$ cat src/rtl/nextasic_pkg.sv
// Shared monitor-link definitions: frame width common to the transmit and receive paths,
// and the transmitter FSM state encoding.
package nextasic_pkg;
  localparam int MON_FRAME_W = 40;

  typedef enum logic [2:0] {
    IDLE,
    START,
    DATA,
    PARITY,
    GAP
  } tx_state_t;
endpackage

$ cat src/rtl/mon_transmitter_if.sv
// Word handshake into the monitor-link transmitter (valid/ready, one word per transfer).
interface mon_transmitter_if
  import nextasic_pkg::*;
#(
  parameter int FRAME_W = MON_FRAME_W
);
  logic [FRAME_W-1:0] data;
  logic               data_valid;
  logic               data_ready;

  modport master (output data, output data_valid, input data_ready);
  modport slave  (input data, input data_valid, output data_ready);
endinterface

$ cat src/rtl/mon_transmitter.sv
// Monitor-link serial transmitter: one-word holding register, shifter and frame FSM on mon_clk.
// Define NEXTASIC_TX_PARITY_EN to append an even-parity bit after the data bits.
module mon_transmitter
  import nextasic_pkg::*;
#(
  parameter int FRAME_W    = MON_FRAME_W,
  parameter int GAP_CYCLES = 4,
  parameter bit MSB_FIRST  = 1'b1
) (
  input  logic              mon_clk,
  input  logic              reset,
  mon_transmitter_if.slave  tx,
  output logic              from_mon,
  output logic              busy,
  output logic              frame_sent
);

  localparam int               CNT_W    = $clog2(FRAME_W);
  localparam logic [CNT_W-1:0] BIT_LAST = CNT_W'(FRAME_W - 1);
  localparam logic [CNT_W-1:0] BIT_PEN  = CNT_W'(FRAME_W - 2);
  localparam logic [7:0]       GAP_LAST = 8'(GAP_CYCLES - 1);

  tx_state_t          r_state;
  logic [FRAME_W-1:0] r_hold;
  logic               r_hold_valid;
  logic [FRAME_W-1:0] r_shift;
  logic [CNT_W-1:0]   r_bit_cnt;
  logic [7:0]         r_gap_cnt;
  logic               r_from_mon;
  logic               r_frame_sent;
`ifdef NEXTASIC_TX_PARITY_EN
  logic               r_parity;
`endif

  tx_state_t          w_state_nxt;
  logic               w_accept;
  logic               w_load;
  logic               w_shift;
  logic               w_from_mon_nxt;
  logic               w_frame_sent_nxt;
  logic [CNT_W-1:0]   w_bit_cnt_nxt;
  logic [7:0]         w_gap_cnt_nxt;
  logic               w_head;
  logic [FRAME_W-1:0] w_shifted;

  assign tx.data_ready = ~r_hold_valid & ~reset;
  assign w_accept      = tx.data_valid & tx.data_ready;
  assign w_head        = MSB_FIRST ? r_shift[FRAME_W-1] : r_shift[0];
  assign w_shifted     = MSB_FIRST ? {r_shift[FRAME_W-2:0], 1'b0} : {1'b0, r_shift[FRAME_W-1:1]};

  assign from_mon   = r_from_mon;
  assign busy       = ((r_state != IDLE) | r_hold_valid) & ~reset;
  assign frame_sent = r_frame_sent & ~reset;

  // Next-state logic: the registered line value always reflects the state being entered.
  always_comb begin
    w_state_nxt      = r_state;
    w_load           = 1'b0;
    w_shift          = 1'b0;
    w_from_mon_nxt   = 1'b0;
    w_frame_sent_nxt = 1'b0;
    w_bit_cnt_nxt    = r_bit_cnt;
    w_gap_cnt_nxt    = r_gap_cnt;
    case (r_state)
      IDLE: begin
        if (r_hold_valid) begin
          w_state_nxt    = START;
          w_load         = 1'b1;
          w_from_mon_nxt = 1'b1;
        end
      end
      START: begin
        w_state_nxt    = DATA;
        w_from_mon_nxt = w_head;
        w_shift        = 1'b1;
        w_bit_cnt_nxt  = '0;
      end
      DATA: begin
        if (r_bit_cnt == BIT_LAST) begin
`ifdef NEXTASIC_TX_PARITY_EN
          w_state_nxt      = PARITY;
          w_from_mon_nxt   = r_parity;
          w_frame_sent_nxt = 1'b1;
`else
          w_state_nxt      = GAP;
          w_gap_cnt_nxt    = '0;
`endif
        end else begin
          w_from_mon_nxt = w_head;
          w_shift        = 1'b1;
          w_bit_cnt_nxt  = r_bit_cnt + 1'b1;
`ifndef NEXTASIC_TX_PARITY_EN
          w_frame_sent_nxt = (r_bit_cnt == BIT_PEN);
`endif
        end
      end
`ifdef NEXTASIC_TX_PARITY_EN
      PARITY: begin
        w_state_nxt   = GAP;
        w_gap_cnt_nxt = '0;
      end
`endif
      GAP: begin
        if (r_gap_cnt == GAP_LAST) begin
          // A word already waiting in the holding register starts with no idle cycle.
          if (r_hold_valid) begin
            w_state_nxt    = START;
            w_load         = 1'b1;
            w_from_mon_nxt = 1'b1;
          end else begin
            w_state_nxt = IDLE;
          end
        end else begin
          w_gap_cnt_nxt = r_gap_cnt + 1'b1;
        end
      end
      default: w_state_nxt = IDLE;
    endcase
  end

  always_ff @(posedge mon_clk) begin
    if (reset) begin
      r_state      <= IDLE;
      r_hold       <= '0;
      r_hold_valid <= 1'b0;
      r_shift      <= '0;
      r_bit_cnt    <= '0;
      r_gap_cnt    <= '0;
      r_from_mon   <= 1'b0;
      r_frame_sent <= 1'b0;
`ifdef NEXTASIC_TX_PARITY_EN
      r_parity     <= 1'b0;
`endif
    end else begin
      r_state      <= w_state_nxt;
      r_bit_cnt    <= w_bit_cnt_nxt;
      r_gap_cnt    <= w_gap_cnt_nxt;
      r_from_mon   <= w_from_mon_nxt;
      r_frame_sent <= w_frame_sent_nxt;
      if (w_accept) begin
        r_hold       <= tx.data;
        r_hold_valid <= 1'b1;
      end else if (w_load) begin
        r_hold_valid <= 1'b0;
      end
      if (w_load) begin
        r_shift  <= r_hold;
`ifdef NEXTASIC_TX_PARITY_EN
        r_parity <= ^r_hold;
`endif
      end else if (w_shift) begin
        r_shift <= w_shifted;
      end
    end
  end

endmodule
$ cat src/flat_wrapper.sv
// flat-port wrapper written by rule: the top's interface ports become plain ports
module mon_transmitter_flat import nextasic_pkg::*;
#(
  parameter int FRAME_W    = MON_FRAME_W,
  parameter int GAP_CYCLES = 4,
  parameter bit MSB_FIRST  = 1'b1
)
  (mon_clk, reset, from_mon, busy, frame_sent, tx_data, tx_data_valid, tx_data_ready);
  mon_transmitter_if #(.FRAME_W(FRAME_W)) tx_i ();
  input  logic mon_clk;
  input  logic reset;
  output logic from_mon;
  output logic busy;
  output logic frame_sent;
  input wire logic [$bits(tx_i.data)-1:0] tx_data;
  input wire logic [$bits(tx_i.data_valid)-1:0] tx_data_valid;
  output wire logic [$bits(tx_i.data_ready)-1:0] tx_data_ready;
  assign tx_i.data = tx_data;
  assign tx_i.data_valid = tx_data_valid;
  assign tx_data_ready = tx_i.data_ready;
  mon_transmitter #(.FRAME_W(FRAME_W), .GAP_CYCLES(GAP_CYCLES), .MSB_FIRST(MSB_FIRST)) u_core (.mon_clk(mon_clk), .reset(reset), .tx(tx_i), .from_mon(from_mon), .busy(busy), .frame_sent(frame_sent));
endmodule
$ cat config.mk
export PLATFORM = ihp-sg13g2
export DESIGN_NAME = mon_transmitter_flat
export DESIGN_NICKNAME = d
export VERILOG_FILES = /design/src/rtl/nextasic_pkg.sv /design/src/rtl/mon_transmitter_if.sv /design/src/rtl/mon_transmitter.sv /design/src/flat_wrapper.sv
export SDC_FILE = /design/constraint.sdc
export NUM_CORES = 1
export LEC_CHECK = 0
export ABC_CLOCK_PERIOD_IN_PS = 1100
export BUFFER_PORTS_ARGS = -buffer_cell sg13g2_buf_4
export CELL_PAD_IN_SITES_DETAIL_PLACEMENT = 0
export CELL_PAD_IN_SITES_GLOBAL_PLACEMENT = 1
export CORE_ASPECT_RATIO = 0.8
export CORE_MARGIN = 35
export CORE_UTILIZATION = 43
export DETAILED_ROUTE_END_ITERATION = 7
export PLACE_DENSITY_LB_ADDON = 0.05
export SKIP_CTS_REPAIR_TIMING = 1
export SYNTH_ARGS = -nofsm -noshare
export SYNTH_HDL_FRONTEND = slang
export SYNTH_SLANG_ARGS = --single-unit
$ cat constraint.sdc
create_clock -name mon_clk -period 1.1 [get_ports mon_clk]
set_input_delay 0.165 -clock mon_clk [delete_from_list [all_inputs] [get_ports mon_clk]]
set_output_delay 0.165 -clock mon_clk [all_outputs]
set_load 0.02 [all_outputs]
Word level (Yosys, flattened, before mapping)
Cells that the tools add are included.
Cells by class
  add/subtract/negate cells: 2
  equality and inequality tests: 11
  multiplexer cells: 21
  bitwise logic cells: 8
  reduce and logical (&&, ||, !) cells: 10
Operator list (count)
  2-to-1 mux 40 bit: 2
  2-to-1 mux 8 bit: 2
  one-hot mux 8 bit (2 select lines): 1
  equality test 6 bit, second input constant: 2
  one-hot mux 3 bit (4 select lines): 1
  one-hot mux 6 bit (2 select lines): 1
  2-to-1 mux 3 bit: 3
  adder 8 x 1 -> 8 bit, second input constant: 1
  equality test 8 x 2 -> 1 bit, second input constant: 1
  nonzero test 2 bit: 4
  2-to-1 mux 1 bit: 7
  adder 6 x 1 -> 6 bit, second input constant: 1
  2-to-1 mux 6 bit: 1
  inequality test 2 x 1 -> 1 bit, second input constant: 3
  AND reduction 3 bit: 2
  AND 1 bit: 4
  inequality test 2 bit, second input constant: 2
  one-hot mux 1 bit (2 select lines): 2
  one-hot mux 1 bit (4 select lines): 1
  equality test 3 x 1 -> 1 bit, second input constant: 1
  equality test 3 x 2 -> 1 bit, second input constant: 1
  equality test 3 bit, second input constant: 1
  logical NOT 3 bit: 1
  NOT 1 bit: 3
  other kinds (4): 4
Storage, ports and cells
  bits in registers: 100
  input port bits: 43
  output and inout bits: 4
  logic and storage cells: 60

Depth between registers and ports, before layout
Gate-level depths: netlist of the first run.
  depth after elaboration: 5
  mapped depth: 8
  gate-level depth less buffers: 5

Worst setup path after synthesis of the first run
No wires, ideal clock.
  path type: reg2reg
  start: register u_core.r_gap_cnt[2]
  end: register u_core.r_shift[28]
  setup time: 0.119 ns
  arrival time: 1.035 ns
  data required time: 0.981 ns
  setup slack: -0.054 ns
  cell stages (with the launch flop): 8
  path buffers: 2
  clock period less this slack: 1.154 ns
  cells stage by stage: dfrbpq_1 or4_1 or4_1 a21oi_2 nor2_2 buf_4 buf_8 a21o_1
On the way
  cells in the longest elaborated chain, start to end: 4
  elaborated cells between the ends (all ways): 5
  those cells by class: eq/ne: 1; mux: 3; reduce/logical: 1
Ends and longest elaborated chain
  start: declaration: RTL line mon_transmitter.sv:28  | logic [7:0] r_gap_cnt;
  start signal: assignment: RTL line mon_transmitter.sv:137  | r_gap_cnt <= w_gap_cnt_nxt;
  equality test 8 x 2 -> 1 bit *: RTL line mon_transmitter.sv:104  | if (r_gap_cnt == GAP_LAST) begin
  2-to-1 mux 1 bit *: RTL line mon_transmitter.sv:104
  one-hot mux 1 bit (2 select lines) *: RTL line mon_transmitter.sv:64  | case (r_state)
  2-to-1 mux 40 bit or nonzero test 2 bit (tied branches)
  end signal: assignment: RTL line mon_transmitter.sv:147  | r_shift <= r_hold;
  end signal: assignment: RTL line mon_transmitter.sv:152  | r_shift <= w_shifted;
  end: declaration: RTL line mon_transmitter.sv:26  | logic [FRAME_W-1:0] r_shift;
Every way passes the cells marked *; elsewhere a longest branch is shown, timed or not.
A chain may end at the register's enable or synchronous reset.

Worst setup path after layout of the first run
  start: register u_core.r_gap_cnt[2]
  end: register u_core.r_gap_cnt[1]
On the way
  cells in the longest elaborated chain, start to end: 3
Ends and longest elaborated chain (RTL line)
  equality test 8 x 2 -> 1 bit: mon_transmitter.sv:104
  inequality test 2 bit (no line)
  AND reduction 3 bit (no line)
No other way between the ends.

==> reports/metrics.yaml, run 1 <==
status:
  status: "complete, but fails checks"
  violations: "max-fanout violations, negative setup slack"
worst_setup_path:
  crit_path_end_kind: "register"
  worst-r2r-cell-count: 7
  r2r_slack_ns: -0.13
  reg2reg_to: "u_core.r_gap_cnt[1]$_SDFFE_PP0P_"
  cp-start-kind: "register"
  critPathKind: "reg2reg"
  cp_max_fo: 8
  r2r-start: "u_core.r_gap_cnt[2]$_SDFFE_PP0P_"
  crit_arrival_ns: 1.41
  crit_required_ns: 1.27
yosys:
  syn_area_per_cell_sq_um: 18.2
  synthCells: 480
  ys_seq_elements: 100
  synth_top_area_cell: "dfrbpq_1"
  yosys.area.top_type_share_pct: 56.0
  netlist_area_sq_mm: 0.00875
  ys_warn_count: 1
  yosysSeqAreaShare_pct: 56.0
  synth.distinct_cells: 28
  synth.area.top_cells: "dfrbpq_1, mux2_1, nand2_1"
route:
  drc: 0
  postRouteAntennaNets: 0
  wl_metal2_mm: 8.39
  wl_metal4_um: 228
  vias: 3680
  routed_wl_mm: 15.5
  wl_metal3_mm: 6.85
  drtPass1Iterations: 4
  wl_per_cell_um: 21.2
  top_layer: "Metal4"
  drtIter0Drc: 107
  viasPerCell: 5.03
layout:
  final.fill_count: 1037
  final_util_pct: 61.3
  final_nets: 764
  fin_area_sq_mm: 0.0122
  layout_common_cells: "tiehi, dfrbpq_1, nand2_1"
  drive_gt1_share_pct: 19.8
  final_common_cell: "tiehi"
  area_growth_syn_to_layout_pct: 39.2
  fin_cells: 731
  n_antenna_cell: 0
die:
  die_h_um: 198
  die_x_um: 229
  dieArea_sq_mm: 0.0453
  ios: 47
  initial_utilization_pct: 44.0
  fp-row-count: 33
  core_sq_mm: 0.0199
  tap-cell-count: 0
clocking:
  clock_latency_ns: 0.30
  clock_sinks: 100
  cts-root-buf: "buf_8"
  cts_buffers: 17
  h-tree-depth: 4
  cts_buffer_depth: 2
  cts.clk_slew.worst_paths_ns: 0.03
  cts_tree: "done"
min_path:
  worstHoldStart: "tx_data[25]"
  hold_depth: 3
  min_to: "u_core.r_hold[25]$_SDFFE_PP0P_"
  hold_class: "in2reg"
grt:
  grt_pass1_vias: 3940
  grt_overflow: 0
  grt_max_degree: 17
  antenna_found_initial: 0
  grt_pass1_wl_mm: 24.4
  grt_use_total_pct: 4.63
timing:
  finalWorstSetupSlack_ns: -0.134
  rsz0062_at_grt: "yes"
  setup_viol: 50
  slew_headroom_pct: 91.5
  max_freq_ghz: 0.810
  fin_worst_skew_ns: 0.0118
  slew_violations: 0
  hold_viol: 0
  post-route-period-util_pct: 112
  min_period_ns: 1.23
  worst_pin_slew_ns: 0.214
  drv_fanout: 1
  tns_ns: -4.78
power:
  p_total_mw: 9.35
  p_leak_nw: 568
  vdd_ir_drop_max_v: 0.0411
  p_per_area_mw_per_mm2: 767
placement:
  globalplace.congestion: 0.493
  dp_hpwl_mm: 12.0
  dp.cells: 679
  portBuffers: 46
  dpl-instance-area_sq_mm: 0.0107
job:
  maxCapViolCount: 0
cell families after synthesis:
logic type / after synthesis / synth area share (%)
AOI/OAI and AO/OA: 119 / 14.1
DFF: 100 / 56.0
muxes: 39 / 8.09
other: 1 / 0.0830
buffers and inverters: 38 / 5.00
and+or+nand+nor: 183 / 16.7
worst max-delay path by stage:
stage                                      from                                to  slack [ns]  cells past startpoint
2_1_floorplan  u_core.r_gap_cnt[2]$_SDFFE_PP0P_   u_core.r_shift[28]$_SDFFE_PP0P_       -0.01                      7
3_3_place_gp   u_core.r_gap_cnt[2]$_SDFFE_PP0P_   u_core.r_shift[19]$_SDFFE_PP0P_       -0.09                      8
3_5_place_dp   u_core.r_bit_cnt[4]$_SDFFE_PP0P_    u_core.r_shift[1]$_SDFFE_PP0P_       -0.32                      8
4_1_cts        u_core.r_bit_cnt[4]$_SDFFE_PP0P_    u_core.r_shift[1]$_SDFFE_PP0P_       -0.33                      8
5_1_grt        u_core.r_gap_cnt[5]$_SDFFE_PP0P_  u_core.r_gap_cnt[1]$_SDFFE_PP0P_       -0.21                      7
6_report       u_core.r_gap_cnt[2]$_SDFFE_PP0P_  u_core.r_gap_cnt[1]$_SDFFE_PP0P_       -0.13                      7
per-stage QoR:
step           hold slack [ns]  setup slack [ns]
3_3_place_gp             0.288           -0.0924
4_1_cts                0.00189            -0.333
5_1_grt                0.00164            -0.209
6_report                0.0245            -0.134
3_5_place_dp             0.292            -0.316
2_1_floorplan            0.261           -0.0129
synthesized netlist by cell type:
master,n
and4_1,1
a21oi_2,1
buf_2,3
nor4_1,1
nand2_1,91
or2_1,1
nor3_1,3
nand3_1,3
dfrbpq_1,100
a21oi_1,22
a21o_1,41
or4_1,4
or3_1,4
and3_1,2
nand4_1,3
nor2_1,53
a22oi_1,2
nor2b_1,2
buf_4,9
o21ai_1,53
mux2_1,39
nor2_2,3
buf_1,16
buf_8,6
nand2b_1,4
inv_1,4
and2_1,8
tiehi,1
state kept, by name (all words and copies together), names as in the netlist:
register and flops:
u_core.from_mon 1, u_core.r_hold 40, u_core.r_gap_cnt 8, u_core.r_bit_cnt 6, u_core.r_hold_valid 1, u_core.r_frame_sent 1, u_core.r_shift 40, u_core.r_state 3
power breakdown:
group	switching, mW	internal [mW]
sequential	0.0366	5.14
clock	1.08	2.21
combinational	0.362	0.523
total	1.48	7.87
routing by layer:
metal | track usage, % | vias up
Metal2 | 11.0 | 1542
Metal4 | 0 | 0
Metal3 | 7.80 | 40
Metal5 | 0 | -
Metal1 | - | 2098
final cells by class:
cell class	count	area, sq um	area share, %
Sequential cell	100	4910	40.3
Multi-Input combinational cell	341	3500	28.7
Timing Repair Buffer	157	2210	18.2
Clock buffer	17	749	6.15
Tie cell	100	726	5.96
Clock inverter	12	65.3	0.536
Inverter	4	21.8	0.179
critical path, stage by stage, from the launching register on:
cell and delay, ns:
dfrbpq_2 0.18, or4_1 0.20, or4_1 0.19, buf_1 0.08
a22oi_1 0.13, buf_4 0.16, o21ai_1 0.10, a21oi_2 0.07
No activity file was read; power rests on OpenSTA's default activity.
==> run 2, diff against run 1 <==
--- a/config.mk
+++ b/config.mk
@@ -11,7 +11,8 @@
 export CELL_PAD_IN_SITES_GLOBAL_PLACEMENT = 1
 export CORE_ASPECT_RATIO = 0.8
 export CORE_MARGIN = 35
-export CORE_UTILIZATION = 43
+export CORE_UTILIZATION = 44
+export CTS_BUF_LIST = sg13g2_buf_4
 export DETAILED_ROUTE_END_ITERATION = 7
 export PLACE_DENSITY_LB_ADDON = 0.05
 export SKIP_CTS_REPAIR_TIMING = 1
==> run 2 against run 1 <==
Compared with the run above: the run still ends with max-fanout violations, negative setup slack unresolved; critical path type unchanged; routed wire length up 0.11%; largest cell class unchanged; clock power is 58% lower; global-route usage about the same.
==> reports/metrics.yaml, run 2 (synthesis results as in run 1) <==
route:
  wl_metal4_um: 78
  drtIter0Drc: 122
  routed_wl_mm: 15.5
  wl_metal3_mm: 7.03
  wl_metal2_mm: 8.38
  drc: 0
  viasPerCell: 5.01
  vias: 3685
  postRouteAntennaNets: 0
  wl_per_cell_um: 21.1
  top_layer: "Metal4"
  drtPass1Iterations: 4
status:
  status: "complete, but fails checks"
  violations: "max-fanout violations, negative setup slack"
grt:
  grt_pass1_wl_mm: 24.3
  grt_use_total_pct: 4.61
  antenna_found_initial: 0
  grt_overflow: 0
  grt_max_degree: 17
  grt_pass1_vias: 3948
clocking:
  cts.clk_slew.worst_paths_ns: 0.05
  cts_tree: "done"
  h-tree-depth: 4
  cts_buffers: 17
  cts-root-buf: "buf_4"
  cts_buffer_depth: 2
  clock_latency_ns: 0.30
  clock_sinks: 100
die:
  fp-row-count: 32
  tap-cell-count: 0
  die_h_um: 196
  dieArea_sq_mm: 0.0446
  initial_utilization_pct: 45.9
  ios: 47
  die_x_um: 228
  core_sq_mm: 0.0190
placement:
  dp_hpwl_mm: 11.8
  dp.cells: 682
  pre_cts_ws_ns: -0.128
  globalplace.congestion: 0.499
  portBuffers: 46
power:
  p_per_area_mw_per_mm2: 634
  switchingPower_mw: 1.19
  p_int_mw: 6.19
  p_seq_share_pct: 69.7
  p_total_mw: 7.38
  vdd_ir_drop_max_v: 0.00856
  p_leak_nw: 530
  swShare_pct: 16.1
  p_clk_share_pct: 18.8
  pwr-share-comb_pct: 11.5
timing:
  worst_pin_slew_ns: 0.303
  setup_viol: 49
  min_period_ns: 1.22
  max_freq_ghz: 0.821
  fin_worst_skew_ns: 0.00918
  rsz0062_at_grt: "yes"
  post-route-period-util_pct: 111
  finalWorstSetupSlack_ns: -0.118
  slew_violations: 0
  drv_fanout: 1
  slew_headroom_pct: 87.9
  hold_viol: 0
worst_setup_path:
  crit_arrival_ns: 1.40
  critPathKind: "reg2reg"
  crit_buf_inv: 2
  crit_required_ns: 1.28
  r2r_slack_ns: -0.12
  cp_cell_sequence: "and2_2 -> nand4_1 -> nand2_2 -> buf_8 -> buf_1 -> mux2_1 -> a21o_1"
  crit_start: "u_core.r_bit_cnt[5]$_SDFFE_PP0P_"
  crit_path_max_incr_delay_ns: 0.19
  cp_max_fo: 5
  cp-start-kind: "register"
  r2r-start: "u_core.r_bit_cnt[5]$_SDFFE_PP0P_"
  cp_slowest_cell: "dfrbpq_1"
  critical-path-top-delay-family: "simple AND/OR/NAND/NOR gates"
  crit_path_end_kind: "register"
min_path:
  hold_class: "in2reg"
  worstHoldStart: "tx_data[34]"
layout:
  layout_common_cells: "tiehi, dfrbpq_1, nand2_1"
  final_common_cell: "tiehi"
  final.fill_count: 1018
  n_antenna_cell: 0
  multi_input_area_sq_mm: 0.00353
  top_regs: "u_core.r_hold x40, u_core.r_shift x40, u_core.r_gap_cnt x8"
  regArea_sq_mm: 0.00491
  area_growth_syn_to_layout_pct: 33.1
  drive_gt1_share_pct: 20.1
  fin_cells: 735
  final_nets: 768
job:
  maxCapViolCount: 0
## run 2: cell types whose count changed in the layout (fill, tap and decap cells not counted), moves of 2 or more
cell           delta
a21oi_1           +2
a21oi_2           -2
buf_1             +5
buf_16           -21
buf_4             +9
buf_8             +5
dlygate4sd3_1     +6
nand2_1           -2
nand2_2           +2
nor2_1           -12
nor2_2           +12
## run 2: path summary, 6_finish.rpt
kind / endpoint / cells after the start
max: u_core.r_shift[5]$_SDFFE_PP0P_ / 7
min: u_core.r_hold[34]$_SDFFE_PP0P_ / 3
max reg2reg: u_core.r_shift[5]$_SDFFE_PP0P_ / 7
min reg2reg: u_core.r_hold[34]$_SDFFE_PP0P_ / 2
## run 2: area by class of cell
cell class	instances	area share (%)
Sequential cell	100	42.1
Multi-Input combinational cell	341	30.3
Timing Repair Buffer	161	18.4
Tie cell	100	6.23
Clock buffer	17	2.12
Clock inverter	12	0.561
Inverter	4	0.187
## run 2: worst reg2reg max path, stage by stage (launching register included)
cell and delay, ns:
dfrbpq_1 0.19, and2_2 0.11, nand4_1 0.18, nand2_2 0.14, buf_8 0.12, buf_1 0.09
mux2_1 0.16, a21o_1 0.12
## run 2: layer usage
| layer | up-vias | track usage [%] |
|---|---|---|
| Metal3 | 15 | 8.21 |
| Metal4 | 0 | 0 |
| Metal1 | 2109 | - |
| Metal5 | - | 0 |
| Metal2 | 1561 | 10.4 |
## run 2: power groups by stage
stage	logic (mW)	clock network (mW)	registers [mW]
floorplan	0.448	0	5.21
global placement	0.686	0	5.21
detailed placement	0.694	0	5.22
CTS	0.697	1.45	5.14
global route	0.923	1.59	5.15
finish	0.848	1.39	5.15
## run 2: stage by stage
| stage | hold WS, ns | instance area [sq um] | util [%] | setup TNS [ns] |
|---|---|---|---|---|
| after floorplan | 0.261 | 9520 | - | -0.138 |
| final | 0.0260 | 11600 | 61.2 | -4.12 |
| after detailed placement | 0.290 | 10700 | 56.1 | -3.86 |
| after global routing | 0.000296 | 11600 | 61.2 | -8.35 |
| after CTS | -0.00441 | 11000 | 57.8 | -4.40 |
| after global placement | 0.286 | 10700 | 56.1 | -3.23 |
==> run 3, diff against run 2 <==
--- a/config.mk
+++ b/config.mk
@@ -14,7 +14,9 @@
 export CORE_UTILIZATION = 44
 export CTS_BUF_LIST = sg13g2_buf_4
 export DETAILED_ROUTE_END_ITERATION = 7
+export MAX_ROUTING_LAYER = Metal4
 export PLACE_DENSITY_LB_ADDON = 0.05
+export REMOVE_ABC_BUFFERS = 1
 export SKIP_CTS_REPAIR_TIMING = 1
 export SYNTH_ARGS = -nofsm -noshare
 export SYNTH_HDL_FRONTEND = slang
==> run 3 against run 2 <==
Compared with the run above: first-iteration DRC count decreased by 6.6%; routed wire length decreased by 0.65%; core utilization increased by 0.67 points; non-clock buffer count decreased by 3; die area unchanged; critical path depth decreased by 1; maximum frequency decreased by 3.0%; power increased by 0.13%; sequential power about the same; the flow still finishes with violations (max-fanout violations, negative setup slack); worst hold slack about the same; cell count decreased by 0.41%; largest power group unchanged; sequential share of layout area decreased by 0.50 points.
==> reports/metrics.yaml, run 3 (synthesis results as in run 1) <==
timing:
  rsz0062_at_grt: "yes"
  slew_headroom_pct: 87.1
  tns_ns: -6.09
  post-route-period-util_pct: 114
  hold_viol: 0
  drv_fanout: 1
  slew_violations: 0
  max_freq_ghz: 0.796
  setup_viol: 52
  min_period_ns: 1.26
  worst_pin_slew_ns: 0.325
  finalWorstSetupSlack_ns: -0.156
  hold_slack_ns: 0.0265
  fin_worst_skew_ns: 0.00679
clocking:
  cts.clk_slew.worst_paths_ns: 0.05
  h-tree-depth: 4
  cts_buffers: 17
  clock_latency_ns: 0.30
  cts_tree: "done"
  cts_buffer_depth: 2
  cts-root-buf: "buf_4"
  clock_sinks: 100
route:
  drtIter0Drc: 114
  drtPass1Iterations: 4
  postRouteAntennaNets: 0
  drc: 0
  routed_wl_mm: 15.4
  viasPerCell: 5.00
  vias: 3658
  wl_per_cell_um: 21.0
worst_setup_path:
  reg2reg_to: "u_core.r_gap_cnt[3]$_SDFFE_PP0P_"
  crit_path_end_kind: "register"
  worst-r2r-cell-count: 6
  critical-path-top-delay-family: "simple AND/OR/NAND/NOR gates"
  crit_start: "u_core.r_gap_cnt[4]$_SDFFE_PP0P_"
  path_common_cell: "or4_1"
  cp_slowest_cell: "or4_1"
  cp.depth: 6
  cp-start-kind: "register"
  cp_max_fo: 5
  crit_path_max_incr_delay_ns: 0.26
  critPathKind: "reg2reg"
  r2r_slack_ns: -0.16
  endpoint: "u_core.r_gap_cnt[3]$_SDFFE_PP0P_"
  crit_required_ns: 1.27
  r2r-start: "u_core.r_gap_cnt[4]$_SDFFE_PP0P_"
  crit_arrival_ns: 1.43
  crit_buf_inv: 1
  cp_cell_sequence: "or4_1 -> or4_1 -> a22oi_1 -> buf_2 -> o21ai_1 -> a21oi_1"
layout:
  final_nets: 765
  layout_common_cells: "tiehi, dfrbpq_1, nand2_1"
  final_common_cell: "tiehi"
  fin_area_sq_mm: 0.0118
  n_antenna_cell: 0
  top_regs: "u_core.r_hold x40, u_core.r_shift x40, u_core.r_gap_cnt x8"
  drive_gt1_share_pct: 21.4
  area_growth_syn_to_layout_pct: 34.6
  final.fill_count: 988
die:
  die_h_um: 196
  initial_utilization_pct: 45.9
  fp-row-count: 32
  core_sq_mm: 0.0190
  ios: 47
  dieArea_sq_mm: 0.0446
  tap-cell-count: 0
  die_x_um: 228
placement:
  dpl-instance-area_sq_mm: 0.0107
  dp_hpwl_mm: 12.0
  globalplace.congestion: 0.607
  pre_cts_ws_ns: -0.136
  portBuffers: 46
power:
  p_per_area_mw_per_mm2: 628
  p_leak_nw: 527
  vdd_ir_drop_max_v: 0.0141
  p_total_mw: 7.39
status:
  status: "complete, but fails checks"
  violations: "max-fanout violations, negative setup slack"
grt:
  grt_pass1_vias: 3977
  grt_overflow: 0
  grt_use_total_pct: 6.36
  antenna_found_initial: 0
  grt_pass1_wl_mm: 24.5
  grt_max_degree: 17
job:
  maxCapViolCount: 0
min_path:
  hold_class: "in2reg"
-- run 3: final cells by class --
class,instances,area [sq um],area share [%]
Multi-Input combinational cell,341,3560,30.3
Clock inverter,12,65.3,0.555
Sequential cell,100,4900,41.6
Inverter,4,21.8,0.185
Timing Repair Buffer,158,2250,19.1
Clock buffer,17,247,2.10
Tie cell,100,726,6.16
-- run 3: through the flow --
stage | instances | util, %
detailed placement | 677 | 56.2
floorplan | 545 | -
global route | 732 | 61.8
finish | 732 | 61.8
CTS | 706 | 57.8
global placement | 677 | 56.2
-- run 3: worst min-delay path by stage --
stage / startpoint / endpoint / slack, ns / cells after the start
floorplan: reset / u_core.r_bit_cnt[2]$_SDFFE_PP0P_ / 0.22 / 1
global placement: u_core.r_hold[8]$_SDFFE_PP0P_ / u_core.r_hold[8]$_SDFFE_PP0P_ / 0.29 / 2
detailed placement: u_core.r_hold[23]$_SDFFE_PP0P_ / u_core.r_hold[23]$_SDFFE_PP0P_ / 0.29 / 2
CTS: tx_data[29] / u_core.r_hold[29]$_SDFFE_PP0P_ / 0.00006 / 3
global route: reset / u_core.r_state[0]$_SDFFE_PP0P_ / 0.0007 / 2
finish: tx_data[25] / u_core.r_hold[25]$_SDFFE_PP0P_ / 0.03 / 3
-- run 3: per-layer routing --
layer	wire (um)	GRT usage (%)
Metal2	8260	10.4
Metal3	7050	8.28
Metal5	0	-
Metal4	71	0
-- run 3: worst register-to-register path, stage delays in order, from the launching register on --
cell	delay (ns)
dfrbpq_1	0.18
or4_1	0.20
or4_1	0.26
a22oi_1	0.19
buf_2	0.15
o21ai_1	0.07
a21oi_1	0.08
-- run 3: power by group --
| part | switching (mW) | total, mW | internal, mW |
|---|---|---|---|
| Combinational | 0.363 | 0.856 | 0.493 |
| Sequential | 0.0366 | 5.15 | 5.11 |
| Clock | 0.794 | 1.39 | 0.598 |
